--- config.mk ---
export PLATFORM = asap7
export DESIGN_NAME = dijkstra_ci_initiator
export DESIGN_NICKNAME = d
export VERILOG_FILES = /design/src/rtl/dijkstra_ci_initiator.sv
export SDC_FILE = /design/constraint.sdc
export NUM_CORES = 1
export LEC_CHECK = 0
export BUFFER_PORTS_ARGS = -buffer_cell BUFx2_ASAP7_75t_R
export CAP_MARGIN = 20
export CORE_ASPECT_RATIO = 0.75
export CORE_UTILIZATION = 53
export CORNER = TC
export DETAILED_ROUTE_END_ITERATION = 7
export PLACE_DENSITY = 0.87
export SLEW_MARGIN = 0
export SYNTH_ARGS = -nofsm -noshare
export SYNTH_HDL_FRONTEND = slang
export SYNTH_SLANG_ARGS = --single-unit
--- constraint.sdc ---
# times in ps, capacitances in fF
create_clock -name clock -period 530 [get_ports clock]
set_input_delay 53 -clock clock [delete_from_list [all_inputs] [get_ports clock]]
set_output_delay 53 -clock clock [all_outputs]
set_load 5 [all_outputs]
--- src/rtl/dijkstra_ci_initiator.sv ---
// Custom-instruction initiator: accepts one command, drives a CI responder and returns its result.
// Optional WAIT timeout is compiled in with the macro DIJKSTRA_CI_TIMEOUT_EN.
module dijkstra_ci_initiator #(
    parameter int unsigned TIMEOUT_CYCLES = 65535,
    parameter int unsigned CNT_WIDTH      = 16
) (
    input  logic        clock,
    input  logic        reset,
    input  logic        cmd_valid,
    output logic        cmd_ready,
    input  logic [7:0]  cmd_n,
    input  logic [31:0] cmd_dataa,
    input  logic [31:0] cmd_datab,
    output logic        rsp_valid,
    input  logic        rsp_ready,
    output logic [31:0] rsp_result,
    output logic        rsp_timeout,
    output logic        ci_start,
    output logic        ci_clock_enable,
    output logic [7:0]  ci_n,
    output logic [31:0] ci_dataa,
    output logic [31:0] ci_datab,
    input  logic [31:0] ci_result,
    input  logic        ci_ready,
    output logic        busy
);

    typedef enum logic [1:0] {
        S_IDLE  = 2'd0,
        S_ISSUE = 2'd1,
        S_WAIT  = 2'd2,
        S_RESP  = 2'd3
    } state_t;

    if (TIMEOUT_CYCLES >= (64'd1 << CNT_WIDTH)) begin : g_bad_cfg
        $error("TIMEOUT_CYCLES does not fit in CNT_WIDTH bits");
    end

    state_t      state_q, state_d;
    logic [7:0]  n_q, n_d;
    logic [31:0] dataa_q, dataa_d;
    logic [31:0] datab_q, datab_d;
    logic [31:0] result_q, result_d;

`ifdef DIJKSTRA_CI_TIMEOUT_EN
    localparam logic [CNT_WIDTH-1:0] CNT_LAST = CNT_WIDTH'(TIMEOUT_CYCLES - 1);
    logic [CNT_WIDTH-1:0] cnt_q, cnt_d;
    logic                 timeout_q, timeout_d;
`endif

    // State and datapath registers; reset wins over every input.
    always_ff @(posedge clock) begin
        if (reset) begin
            state_q   <= S_IDLE;
            n_q       <= 8'd0;
            dataa_q   <= 32'd0;
            datab_q   <= 32'd0;
            result_q  <= 32'd0;
`ifdef DIJKSTRA_CI_TIMEOUT_EN
            cnt_q     <= '0;
            timeout_q <= 1'b0;
`endif
        end else begin
            state_q   <= state_d;
            n_q       <= n_d;
            dataa_q   <= dataa_d;
            datab_q   <= datab_d;
            result_q  <= result_d;
`ifdef DIJKSTRA_CI_TIMEOUT_EN
            cnt_q     <= cnt_d;
            timeout_q <= timeout_d;
`endif
        end
    end

    // Next-state logic; operands are only latched on an accepted command.
    always_comb begin
        state_d   = state_q;
        n_d       = n_q;
        dataa_d   = dataa_q;
        datab_d   = datab_q;
        result_d  = result_q;
`ifdef DIJKSTRA_CI_TIMEOUT_EN
        cnt_d     = cnt_q;
        timeout_d = timeout_q;
`endif
        case (state_q)
            S_IDLE: begin
                if (cmd_valid) begin
                    n_d     = cmd_n;
                    dataa_d = cmd_dataa;
                    datab_d = cmd_datab;
                    state_d = S_ISSUE;
                end else begin
                    state_d = S_IDLE;
                end
            end
            S_ISSUE: begin
`ifdef DIJKSTRA_CI_TIMEOUT_EN
                cnt_d   = '0;
`endif
                state_d = S_WAIT;
            end
            S_WAIT: begin
                // A ready arriving on the limit cycle still counts as a normal completion.
                if (ci_ready) begin
                    result_d  = ci_result;
`ifdef DIJKSTRA_CI_TIMEOUT_EN
                    timeout_d = 1'b0;
`endif
                    state_d   = S_RESP;
`ifdef DIJKSTRA_CI_TIMEOUT_EN
                end else if (cnt_q == CNT_LAST) begin
                    cnt_d     = cnt_q + {{(CNT_WIDTH-1){1'b0}}, 1'b1};
                    result_d  = 32'hFFFF_FFFF;
                    timeout_d = 1'b1;
                    state_d   = S_RESP;
                end else begin
                    cnt_d     = cnt_q + {{(CNT_WIDTH-1){1'b0}}, 1'b1};
                    state_d   = S_WAIT;
                end
`else
                end else begin
                    state_d   = S_WAIT;
                end
`endif
            end
            S_RESP: begin
                if (rsp_ready) begin
                    state_d = S_IDLE;
                end else begin
                    state_d = S_RESP;
                end
            end
            default: state_d = S_IDLE;
        endcase
    end

    assign cmd_ready       = (state_q == S_IDLE);
    assign busy            = (state_q != S_IDLE);
    assign ci_start        = (state_q == S_ISSUE);
    assign ci_clock_enable = (state_q == S_WAIT);
    assign rsp_valid       = (state_q == S_RESP);
    assign ci_n            = n_q;
    assign ci_dataa        = dataa_q;
    assign ci_datab        = datab_q;
    assign rsp_result      = result_q;
`ifdef DIJKSTRA_CI_TIMEOUT_EN
    assign rsp_timeout     = timeout_q;
`else
    assign rsp_timeout     = 1'b0;
`endif

endmodule
### Word level (Yosys, flattened, before mapping)

Cells that the tools add are included.
Widths: inputs -> output; s select.

| operators by class | value |
|---|---|
| bitwise operators | 0 |
| multipliers | 0 |
| magnitude comparators | 0 |
| divide/modulo/power cells | 0 |
| muxes and demuxes | 4 |
| equal/unequal tests | 3 |
| $add $sub $neg | 0 |
| reduce and logical (&&, ||, !) cells | 4 |
| shift operators | 0 |

Operators with widths:

| kind | number |
|---|---|
| $pmux 2 s4 | 1 |
| $eq 2x2->1 const B | 2 |
| $reduce_and 2->1 | 2 |
| $eq 2x1->1 const B | 1 |
| $logic_not 2->1 | 1 |
| $mux 1 | 2 |
| $mux 2 | 1 |
| $reduce_bool 2->1 | 1 |

| storage, ports and cells | value |
|---|---|
| memories | 0 |
| bits in registers | 106 |
| bits of input ports | 109 |
| memory bits (writable) | 0 |
| bits in latches | 0 |
| bits in read-only memories | 0 |
| logic and storage cells | 16 |

### Longest topological paths before layout

Gate-level depths: netlist of run 1.

| logic depth | value |
|---|---|
| depth in word-level cells | 2 |
| depth in mapped cells | 5 |
| mapped depth without buffers | 3 |

### Worst setup path before layout of run 1

No wires, ideal clock.

| timing | value |
|---|---|
| path type | register to output |
| from | register state_q[0] |
| to | output port busy |
| arrival | 157.1 ps |
| stages on the path, launching flop included | 4 |
| buffers on the path | 1 |
| path slack | 319.9 ps |
| cell sequence | DFFHQNx1 > BUFx6f > AND2x2 > INVx1 |

| between the ends | value |
|---|---|
| word-level cells in the longest chain between the ends | 1 |

Ends and longest elaborated chain:

| what | line | text |
|---|---|---|
| start: declaration | 39 | `state_t state_q, state_d;` |
| start signal: assignment | 64 | `state_q <= state_d;` |
| $reduce_bool 2->1 | 140 | `assign busy = (state_q != S_IDLE);` |
| end: declaration | 25 | `output logic busy` |

Every way passes these cells.

### Final worst setup path of run 1

| timing | value |
|---|---|
| from | register state_q[1] |
| to | output port ci_clock_enable |

| between the ends | value |
|---|---|
| word-level cells in the longest chain between the ends | 1 |

Ends and longest elaborated chain:

| what | line | text |
|---|---|---|
| $eq 2x2->1 | 142 | `assign ci_clock_enable = (state_q == S_WAIT);` |
| end: declaration | 19 | `output logic ci_clock_enable,` |

Every way passes these cells.

==> summary.md, run 1 <==
| Metric | Value |
|---|---|
| Outcome | `finished clean` |
| Worst slew pin tran | `281.5 ps` |
| Cts bufs inserted | `9` |
| ANT nets after route | `0` |
| Skew final | `~4.7 ps` |
| Wire per inst | `around 1.9 um` |
| Critical Path RT | `477 ps` |
| Multi-input gate area | `approximately 26 um2` |
| I/O pin cnt | `219` |
| M2 Wirelength | `between 500 and 600 um` |
| I/O Buffers | `~220` |
| Sink Count | `between 100 and 150` |
| Num rows | `35` |
| First-pass GRT wire length | `between 2 and 2.5 mm` |
| Cells after Synth | `~500` |
| Setup_tns | `0 ps` |
| Chip width | `14.94 um` |
| Clk slew on worst S/H paths | `30 ps` |
| Post-synth cell types | `20` |
| Crit path max-delay cell type | `DFFHQNx1` |
| Final Setup Violations | `0` |
| Unrepaired setup endpoints after global routing | `no` |
| CTS tree | `built` |
| Crit start category | `flop` |
| Syn_nets | `slightly above 600` |
| Commonest non-fill, non-tap cells in the layout | `BUFx2 (218), INVx1 (106), DFFHQNx1 (106)` |
| Initial DRT Pass Iterations | `4` |
| Peak VDD IR | `2.492 mV` |
| Maxcap violations | `0` |
| CTS resizes | `0` |
| Fillers | `619` |
| Layout area overhead | `23.65%` |
| Worst setup margin | `between 150 and 200 ps` |
| DRC viols | `0` |
| Register area | `between 30 and 40 um2` |
| Initial DRC count | `between 150 and 200` |
| Max Root-Sink Buffers | `2` |
| Capturing point of the worst reg2reg path | `ci_datab[23]$_SDFFE_PP0P_` |
| Ant diodes | `0` |
| Die area | `174.9 um2` |
| Cell area after layout | `roughly 82 um2` |
| Placed Area | `~80 um2` |
| Setup Fix Bufs, Post-CTS | `0` |
| Synth Register Bits | `approximately 110` |
| Die Ht | `about 12 um` |
| Hold Crit Class | `input pin to flop` |
| Worst slack at placement | `~210 ps` |
| Grt ovf | `0` |
| Share of layout cells above drive strength 1 | `0.4922` |
| CTS Hold Buffers Added | `0` |
| Sequential-to-total area share from yosys stat | `0.4642` |
| Most common cell after layout, fill and taps aside | `BUFx2` |
| Flop-to-flop setup slack | `202 ps` |
| Syn avg cell area | `0.1298 um2` |
| DR vias | `slightly above 5000` |
| Worst Path Arrival | `approximately 300 ps` |
| H-tree levels | `3` |
| Worst-skew pair later-pin latency | `roughly 65 ps` |
| Crit-path cells | `INVx2, AND2x2, BUFx2` |
| Core area | `about 120 um2` |
| Peak Freq | `between 2000 and 3000 MHz` |
| Max transition margin | `0.1203` |
| Critical Path Max Stage Delay | `approximately 90 ps` |
| Fin nets | `809` |
| Number of global-route vias before repair | `slightly below 5000` |
| Warnings, synthesis | `1` |
| CP Capture Type | `output port` |
| Final wirelength | `approximately 1.5 mm` |
| Root Driver | `BUFx4` |
| Beginning of the worst register-to-register path | `state_q[0]$_SDFF_PP0_` |
| DP HPWL | `1.076 mm` |
| Period minus WS final | `between 300 and 400 ps` |
| Hold path depth | `2` |
| Util after Layout | `0.6751` |
| Fin. max-slew vios | `0` |
| Vias per inst | `approximately 6.6` |
| Tcrit/Tclk final | `0.6684` |
| Initial core utilization | `0.5460` |
| M3 wire len | `between 600 and 700 um` |
| Synthesized area | `66.59 um2` |
| Hold Vio Cnt, Final | `0` |
| R2R depth | `3` |
| Largest net degree at the start of global routing | `~110` |
| Total GRT Usage | `0.09984` |
| RD Place Congestion | `0.5714` |
| P per Cell Area | `roughly 7400 mW/mm2` |
| LEAKAGE | `approximately 73 nW` |
| Critical path class | `flop to output port` |
| Cell family with most CP delay | `buffers and inverters` |
| M4 wire len | `between 200 and 250 um` |
| Hold path endpoint | `state_q[1]$_SDFF_PP0_` |
| Critical path peak fanout | `33` |
| Worst hold start | `rsp_ready` |
| Buffer and inverter count on the worst path | `2` |
-- area by class of cell --
cell class	instances	share of cell area
Multi-Input combinational cell	252	0.3143
Clock inverter	1	0.001240
Tap cell	70	0.02479
Clock buffer	13	0.02798
Inverter	109	0.05862
Tie cell	1	0.0005313
Timing Repair Buffer	221	0.1971
Sequential cell	106	0.3754
-- state kept, by name, summed over array words and instances, names as in the netlist --
name,cells
ci_dataa,32
state_q,2
ci_datab,32
rsp_result,32
ci_n,8
-- cells by family (layout without fill, tap and decap cells) --
kind of cell           Yosys count  in the layout  synth area share
buffers and inverters          154            344            0.1465
and+or+nand+nor                146            146            0.2093
AOI/OAI and AO/OA              106            106            0.1793
DFF                            106            106            0.4642
other                            1              1         0.0006569
-- where the power goes --
part	total (mW)	switching, mW	internal [mW]
combinational	0.157	0.0914	0.0659
sequential	0.285	0.0179	0.267
clock	0.167	0.0767	0.0900
total	0.609	0.186	0.423
-- cell usage after synthesis --
master / n / area share
INVx2: 2 / 0.0018
AND5x1: 32 / 0.056
AOI211x1: 1 / 0.0026
NAND3x2: 1 / 0.0044
AO33x2: 1 / 0.0022
BUFx12f: 1 / 0.0039
OA211x2: 71 / 0.12
AO21x2: 31 / 0.048
INVx1: 106 / 0.070
NOR2x1: 35 / 0.046
AND2x2: 3 / 0.0039
TIELOx1: 1 / 0.00066
OR3x2: 1 / 0.0015
BUFx2: 24 / 0.026
BUFx6f: 20 / 0.044
INVx3: 1 / 0.0011
AND4x1: 1 / 0.0015
DFFHQNx1: 106 / 0.46
NAND2x1: 73 / 0.096
AO21x1: 2 / 0.0026
-- worst max-delay path by stage --
stage | start | end | slack (ps) | cells past startpoint
floorplan | state_q[0]$_SDFF_PP0_ | busy | 320 | 3
global placement | state_q[0]$_SDFF_PP0_ | ci_datab[26]$_SDFFE_PP0P_ | 215 | 3
detailed placement | state_q[0]$_SDFF_PP0_ | ci_datab[26]$_SDFFE_PP0P_ | 211 | 3
CTS | state_q[1]$_SDFF_PP0_ | ci_clock_enable | 181 | 3
global route | state_q[1]$_SDFF_PP0_ | ci_clock_enable | 164 | 3
finish | state_q[1]$_SDFF_PP0_ | ci_clock_enable | 176 | 3
-- metrics by stage --
| stage | hold WS, ps | total power [mW] | cells |
|---|---|---|---|
| global placement | 73.05 | 0.4493 | 759 |
| CTS | 1.891 | 0.6105 | 773 |
| detailed placement | 73.83 | 0.4514 | 759 |
| finish | 4.068 | 0.6086 | 773 |
| floorplan | 56.63 | 0.4176 | 513 |
| global route | 0.2225 | 0.6245 | 773 |
-- routing by layer --
| metal | track usage | up-vias | part of all wire |
|---|---|---|---|
| M5 | 0.04894 | 0 | 0.081 |
| M6 | 0 | 0 | 0 |
| M3 | 0.1767 | 412 | 0.42 |
| M7 | 0 | - | 0 |
| M4 | 0.05410 | 125 | 0.14 |
| M1 | - | 2038 | - |
| M2 | 0.2153 | 2544 | 0.36 |
Power figures use the tool's default switching activity.
==> inputs of run 2 (changes only) <==
--- a/config.mk
+++ b/config.mk
@@ -8,10 +8,10 @@
 export BUFFER_PORTS_ARGS = -buffer_cell BUFx2_ASAP7_75t_R
 export CAP_MARGIN = 20
 export CORE_ASPECT_RATIO = 0.75
-export CORE_UTILIZATION = 53
+export CORE_UTILIZATION = 50
 export CORNER = TC
 export DETAILED_ROUTE_END_ITERATION = 7
-export PLACE_DENSITY = 0.87
+export PLACE_DENSITY = 0.82
 export SLEW_MARGIN = 0
 export SYNTH_ARGS = -nofsm -noshare
 export SYNTH_HDL_FRONTEND = slang
==> constraint.sdc (replaced) <==
# times in ps, capacitances in fF
create_clock -name clock -period 370 [get_ports clock]
set_input_delay 37 -clock clock [delete_from_list [all_inputs] [get_ports clock]]
set_output_delay 37 -clock clock [all_outputs]
set_load 5 [all_outputs]
==> run 2 against run 1 <==
Against the previous run:
- total power up 40%
- combinational power up 55%
- register-to-register slack worse by 160 ps
- worst hold slack better by 3.2 ps
- first-iteration DRC count up 28%
- non-clock buffer count up 76
- count of clock-buffer cells in the layout up 2
- clock power up 21%
- via count up 5.9%
- clock skew down 0.26 ps
==> summary.md, run 2 (same netlist as run 1, synthesis figures left out) <==
| Metric | Value |
|---|---|
| Outcome | `finished clean` |
| Comb power frac | `0.285 (+0.026)` |
| Die area | `183.8 um2 (+5.1%)` |
| Switch share | `0.3130 (+0.007470)` |
| Clk slew on worst S/H paths | `29 ps (-2 ps)` |
| Peak Freq | `around 3000 MHz` |
| Unrepaired setup endpoints after global routing | `no` |
| Final wirelength | `1.563 mm (+6.7%)` |
| Final hold slack | `7.300 ps (+3.232 ps)` |
| Peak VDD IR | `3.703 mV (+49%)` |
| Number of global-route vias before repair | `5316 (+8.2%)` |
| R2R depth | `3 (unchanged)` |
| Critical path class | `flop to output port` |
| Max transition margin | `0.1769 (+0.05658)` |
| Wire per inst | `1.835 um (-3.2%)` |
| Util after Layout | `0.6780 (+0.002883)` |
| Hold Crit Class | `input pin to flop` |
| Root Driver | `BUFx4` |
| Fillers | `634 (+2.4%)` |
| LEAKAGE | `77.77 nW (+6.0%)` |
| Hold path endpoint | `rsp_result[31]$_SDFFE_PP0P_` |
| Share of layout cells above drive strength 1 | `0.5423 (+0.05013)` |
| Core area | `129.1 um2 (+5.9%)` |
| Cell area after layout | `87.54 um2 (+6.3%)` |
| Hold path depth | `3 (+1)` |
| I/O Buffers | `217 (unchanged)` |
| Flop-to-flop setup slack | `39 ps (-163 ps)` |
| Critical path peak fanout | `33 (unchanged)` |
| Final Setup Violations | `0 (unchanged)` |
| Worst slew pin tran | `263.4 ps (-18.11 ps)` |
| Worst-skew pair later-pin latency | `66 ps (about the same)` |
| Total GRT Usage | `0.1025 (+0.002670)` |
| Commonest non-fill, non-tap cells in the layout | `BUFx2 (294), INVx1 (106), DFFHQNx1 (106)` |
| Max Root-Sink Buffers | `2 (unchanged)` |
| First-pass GRT wire length | `2.465 mm (+7.5%)` |
| Placed Area | `80.13 um2 (+0.26%)` |
| Critical Path RT | `333 ps (-144 ps)` |
| Setup Fix Bufs, Post-CTS | `0 (unchanged)` |
| Power, Total | `852.0 uW (+40%)` |
| CP Capture Type | `output port` |
| Hold Vio Cnt, Final | `0 (unchanged)` |
| Num rows | `36 (+2.9%)` |
| DRC viols | `0 (unchanged)` |
| Skew final | `4.406 ps (-0.2618 ps)` |
| Ant diodes | `0 (unchanged)` |
| Initial core utilization | `0.5157 (-0.03027)` |
| P per Cell Area | `9733 mW/mm2 (+32%)` |
| Initial DRT Pass Iterations | `4 (unchanged)` |
| Worst Path Arrival | `295 ps (-6 ps)` |
| DR vias | `5420 (+5.9%)` |
| Maxcap violations | `0 (unchanged)` |
| Worst hold start | `ci_result[31]` |
| CTS tree | `built` |
| ANT nets after route | `0 (unchanged)` |
| Fin. max-slew vios | `0 (unchanged)` |
| Net Sw Power | `266.7 uW (+43%)` |
| Most common cell after layout, fill and taps aside | `BUFx2` |
| Layout area overhead | `31.46%` |
| DP HPWL | `1.067 mm (-0.83%)` |
| Fin nets | `885 (+9.4%)` |
| Worst setup margin | `37.85 ps (-137.9 ps)` |
| Sequential power share | `0.478 (+0.010)` |
| H-tree levels | `3 (unchanged)` |
| Tcrit/Tclk final | `0.8977` |
| RD Place Congestion | `0.5678 (-0.63%)` |
| Cts bufs inserted | `9 (unchanged)` |
| Sink Count | `106 (unchanged)` |
| Capturing point of the worst reg2reg path | `ci_dataa[12]$_SDFFE_PP0P_` |
| Largest net degree at the start of global routing | `112 (+5.7%)` |
| Die Ht | `11.99 um (+2.5%)` |
| Vias per inst | `6.362 (-3.9%)` |
| Setup_tns | `0 ps (unchanged)` |
| Int Power | `585.3 uW (+39%)` |
| Chip width | `15.33 um (+2.6%)` |
| Worst slack at placement | `91.78 ps (-119.3 ps)` |
| Finished Layout Cells | `852 (+10%)` |
| Power share of the clock group | `0.238 (-0.036)` |
| Beginning of the worst register-to-register path | `state_q[0]$_SDFF_PP0_` |
| Initial DRC count | `236 (+28%)` |
| CTS resizes | `0 (unchanged)` |
| Grt ovf | `0 (unchanged)` |
| Period minus WS final | `roughly 330 ps` |
| Crit start category | `flop` |
| DP Cell Count | `762 (+0.40%)` |
| I/O pin cnt | `219 (unchanged)` |
==> run 2: worst max-delay path by stage <==
stage	startpoint	endpoint	slack [ps]	depth (start not counted)
global route	state_q[1]$_SDFF_PP0_	ci_clock_enable	25	3
global placement	state_q[0]$_SDFF_PP0_	ci_datab[29]$_SDFFE_PP0P_	94	3
detailed placement	state_q[0]$_SDFF_PP0_	ci_datab[13]$_SDFFE_PP0P_	92	3
finish	state_q[1]$_SDFF_PP0_	ci_clock_enable	38	3
CTS	state_q[1]$_SDFF_PP0_	ci_clock_enable	40	3
floorplan	state_q[0]$_SDFF_PP0_	ci_dataa[20]$_SDFFE_PP0P_	168	4
==> run 2: cell type report <==
class                   count  area (um2)  share of cell area
clock buffers              15       1.939             0.02215
inverters                 109       4.826             0.05513
multi-input cells         252       25.88              0.2956
flip-flops and latches    106       30.91              0.3531
well taps                  72       2.100             0.02398
tie cells                   1     0.04374           0.0004997
repair buffers            297       21.84              0.2495
==> run 2: routing by layer <==
layer  routed length [um]  up-vias  part of all wire  track usage
M5                    116        2             0.074      0.04852
M7                      0        -                 0            0
M6                      0        0                 0            0
M3                    679      437              0.43       0.1817
M4                    231      125              0.15      0.05875
M2                    535     2665              0.34       0.2203
M1                      -     2191                 -            -
==> run 2: critical path: stages (launching register included) <==
cell and delay [ps]:
DFFHQNx1 89, INVx2 63, AND2x2 43, BUFx2 28
==> run 2: repair_timing <==
item,CTS,global route
setup endpoints to repair,0,0
endpoints found under the hold margin,73,2
hold buffers,73,2
==> run 2: power by group through the flow <==
stage	sequential, mW	clock, mW	combinational [mW]
3_5_place_dp	0.421	0	0.225
3_3_place_gp	0.421	0	0.223
5_1_grt	0.409	0.216	0.250
4_1_cts	0.407	0.206	0.239
6_report	0.407	0.202	0.243
2_1_floorplan	0.416	0	0.182
==> inputs of run 3 (changes only) <==
--- a/config.mk
+++ b/config.mk
@@ -8,10 +8,10 @@
 export BUFFER_PORTS_ARGS = -buffer_cell BUFx2_ASAP7_75t_R
 export CAP_MARGIN = 20
 export CORE_ASPECT_RATIO = 0.75
-export CORE_UTILIZATION = 50
+export CORE_UTILIZATION = 53
 export CORNER = TC
 export DETAILED_ROUTE_END_ITERATION = 7
-export PLACE_DENSITY = 0.82
+export PLACE_DENSITY = 0.87
 export SLEW_MARGIN = 0
 export SYNTH_ARGS = -nofsm -noshare
 export SYNTH_HDL_FRONTEND = slang
==> constraint.sdc (replaced) <==
# times in ps, capacitances in fF
create_clock -name clock -period 384 [get_ports clock]
set_input_delay 38.4 -clock clock [delete_from_list [all_inputs] [get_ports clock]]
set_output_delay 38.4 -clock clock [all_outputs]
set_load 5 [all_outputs]
==> run 3 against run 2 <==
Against the previous run:
- sequential power shrank 4%
- final area grew 0.22%
- global-route usage increased by 0.097 points
- sequential share of layout area fell by 0.076 points
- flip-flop and latch count unchanged
- largest power group unchanged
- die area down 4.8%
- clock skew barely moved
- total power increased by 0.77%
- register-to-register slack better by 73 ps
- worst hold slack worse by 2.9 ps
- wire length increased by 2.9%
==> summary.md, run 3 (same netlist as run 1, synthesis figures left out) <==
| Metric | Value |
|---|---|
| Ant diodes | `0 (unchanged)` |
| Fin nets | `881 (-0.45%)` |
| Worst setup margin | `52.01 ps (+14.16 ps)` |
| Util after Layout | `0.7193 (+0.04135)` |
| Hold path depth | `3 (unchanged)` |
| I/O Buffers | `217 (unchanged)` |
| Critical path peak fanout | `33 (unchanged)` |
| DRC viols | `0 (unchanged)` |
| I/O pin cnt | `219 (unchanged)` |
| Total GRT Usage | `0.1035 (+0.0009735)` |
| Tcrit/Tclk final | `0.8646` |
| Comb power frac | `0.272 (-0.013)` |
| Critical path class | `flop to output port` |
| Die Ht | `11.71 um (-2.4%)` |
| Sequential power share | `0.455 (-0.023)` |
| Initial DRC count | `162 (-31%)` |
| Setup Fix Bufs, Post-CTS | `0 (unchanged)` |
| Hold Vio Cnt, Final | `0 (unchanged)` |
| Initial DRT Pass Iterations | `4 (unchanged)` |
| Number of global-route vias before repair | `5045 (-5.1%)` |
| Multi-input gate area | `25.88 um2 (unchanged)` |
| M3 wire len | `750 um (+10%)` |
| CP Capture Type | `output port` |
| Clk slew on worst S/H paths | `30 ps (+2 ps)` |
| Register area | `30.91 um2 (unchanged)` |
| Largest net degree at the start of global routing | `106 (-5.4%)` |
| First-pass GRT wire length | `2.386 mm (-3.2%)` |
| Net Sw Power | `262.3 uW (-1.7%)` |
| Worst slack at placement | `129.6 ps (+37.78 ps)` |
| H-tree levels | `3 (unchanged)` |
| Layout area overhead | `31.75%` |
| ANT nets after route | `0 (unchanged)` |
| Share of layout cells above drive strength 1 | `0.5399 (-0.002359)` |
| Initial core utilization | `0.5460 (+0.03027)` |
| Die area | `174.9 um2 (-4.8%)` |
| Chip width | `14.94 um (-2.5%)` |
| Num rows | `35 (-2.8%)` |
| Switch share | `0.3055 (-0.007521)` |
| Final Setup Violations | `0 (unchanged)` |
| Maxcap violations | `0 (unchanged)` |
| Critical Path RT | `346 ps (+13 ps)` |
| Hold Crit Class | `input pin to flop` |
| R2R depth | `4 (+1)` |
| P per Cell Area | `9787 mW/mm2 (+0.55%)` |
| Grt ovf | `0 (unchanged)` |
| CTS Hold Buffers Added | `28 (-62%)` |
| DP HPWL | `1.060 mm (-0.67%)` |
| Power share of the clock group | `0.273 (+0.035)` |
| Commonest non-fill, non-tap cells in the layout | `BUFx2 (290), INVx1 (106), DFFHQNx1 (106)` |
| Setup_tns | `0 ps (unchanged)` |
| Max Root-Sink Buffers | `2 (unchanged)` |
| Unrepaired setup endpoints after global routing | `no` |
| M2 Wirelength | `554 um (+3.6%)` |
| Wire per inst | `1.901 um (+3.6%)` |
| Flop-to-flop setup slack | `112 ps (+73 ps)` |
| DR vias | `5530 (+2.0%)` |
| Core area | `122.0 um2 (-5.5%)` |
| Peak Freq | `~3000 MHz` |
| Vias per inst | `6.537 (+2.8%)` |
| Peak VDD IR | `3.030 mV (-18%)` |
| CTS tree | `built` |
| Worst Path Arrival | `294 ps (-2 ps)` |
| Skew final | `4.411 ps (+0.004560 ps)` |
| LEAKAGE | `78.46 nW (+0.89%)` |
| Fin. max-slew vios | `0 (unchanged)` |
| Root Driver | `BUFx4` |
| Period minus WS final | `between 300 and 400 ps` |
| Most common cell after layout, fill and taps aside | `BUFx2` |
| Int Power | `596.2 uW (+1.9%)` |
| Critical Path Max Stage Delay | `89 ps (about the same)` |
| Sink Count | `106 (unchanged)` |
| Cts bufs inserted | `9 (unchanged)` |
| Worst slew pin tran | `228.6 ps (-34.83 ps)` |
| RD Place Congestion | `0.5642 (-0.63%)` |
| M4 wire len | `193 um (-16%)` |
| Worst-skew pair later-pin latency | `65 ps (about the same)` |
| Crit-path cells | `INVx2, AND2x2, BUFx2` |
| CTS resizes | `0 (unchanged)` |
| Crit start category | `flop` |
| Final hold slack | `4.424 ps (-2.876 ps)` |
| Max transition margin | `0.2857 (+0.1088)` |
| Fillers | `556 (-12%)` |
| Final wirelength | `1.608 mm (+2.9%)` |
| Outcome | `finished clean` |
| Crit path max-delay cell type | `DFFHQNx1` |
[run 3: metrics by stage]
stage,cells,instance area [um2],power (mW)
floorplan,513,66.59,0.5763
global placement,759,79.99,0.6197
detailed placement,759,79.99,0.6223
CTS,802,84.52,0.8491
global route,846,87.73,0.8793
finish,846,87.73,0.8586
[run 3: final cells by class]
type / count / share of cell area
multi-input combinational: 252 / 0.2950
timing repair buffer: 293 / 0.2455
inverter: 109 / 0.05501
tap: 70 / 0.02327
tie: 1 / 0.0004986
sequential: 106 / 0.3523
clock buffer: 14 / 0.02759
clock inverter: 1 / 0.0008310
[run 3: path summary, 6_finish.rpt]
path | endpoint | start
worst max-delay path | ci_clock_enable | state_q[1]$_SDFF_PP0_
worst min-delay path | ci_dataa[29]$_SDFFE_PP0P_ | cmd_dataa[29]
worst max register to register | ci_datab[10]$_SDFFE_PP0P_ | state_q[1]$_SDFF_PP0_
worst min register to register | rsp_result[0]$_SDFFE_PP0P_ | rsp_result[0]$_SDFFE_PP0P_
[run 3: per-layer routing]
metal | GRT usage | vias to the layer above | share of wire
M2 | 0.2285 | 2798 | 0.34
M5 | 0.03983 | 0 | 0.068
M6 | 0 | 0 | 0
M7 | 0 | - | 0
M3 | 0.1914 | 427 | 0.47
M1 | - | 2183 | -
M4 | 0.04963 | 122 | 0.12
[run 3: worst max-delay path: cells and delay by family, from the launching register on]
kind                   cells  cell delay, ps
buffers and inverters      2              90
DFF                        1              89
and+or+nand+nor            1              43
[run 3: power groups by stage]
stage | Combinational (mW) | Clock (mW) | Sequential, mW
3_5_place_dp | 0.218 | 0 | 0.404
6_report | 0.234 | 0.234 | 0.391
2_1_floorplan | 0.175 | 0 | 0.401
3_3_place_gp | 0.216 | 0 | 0.404
4_1_cts | 0.224 | 0.235 | 0.390
5_1_grt | 0.243 | 0.244 | 0.392
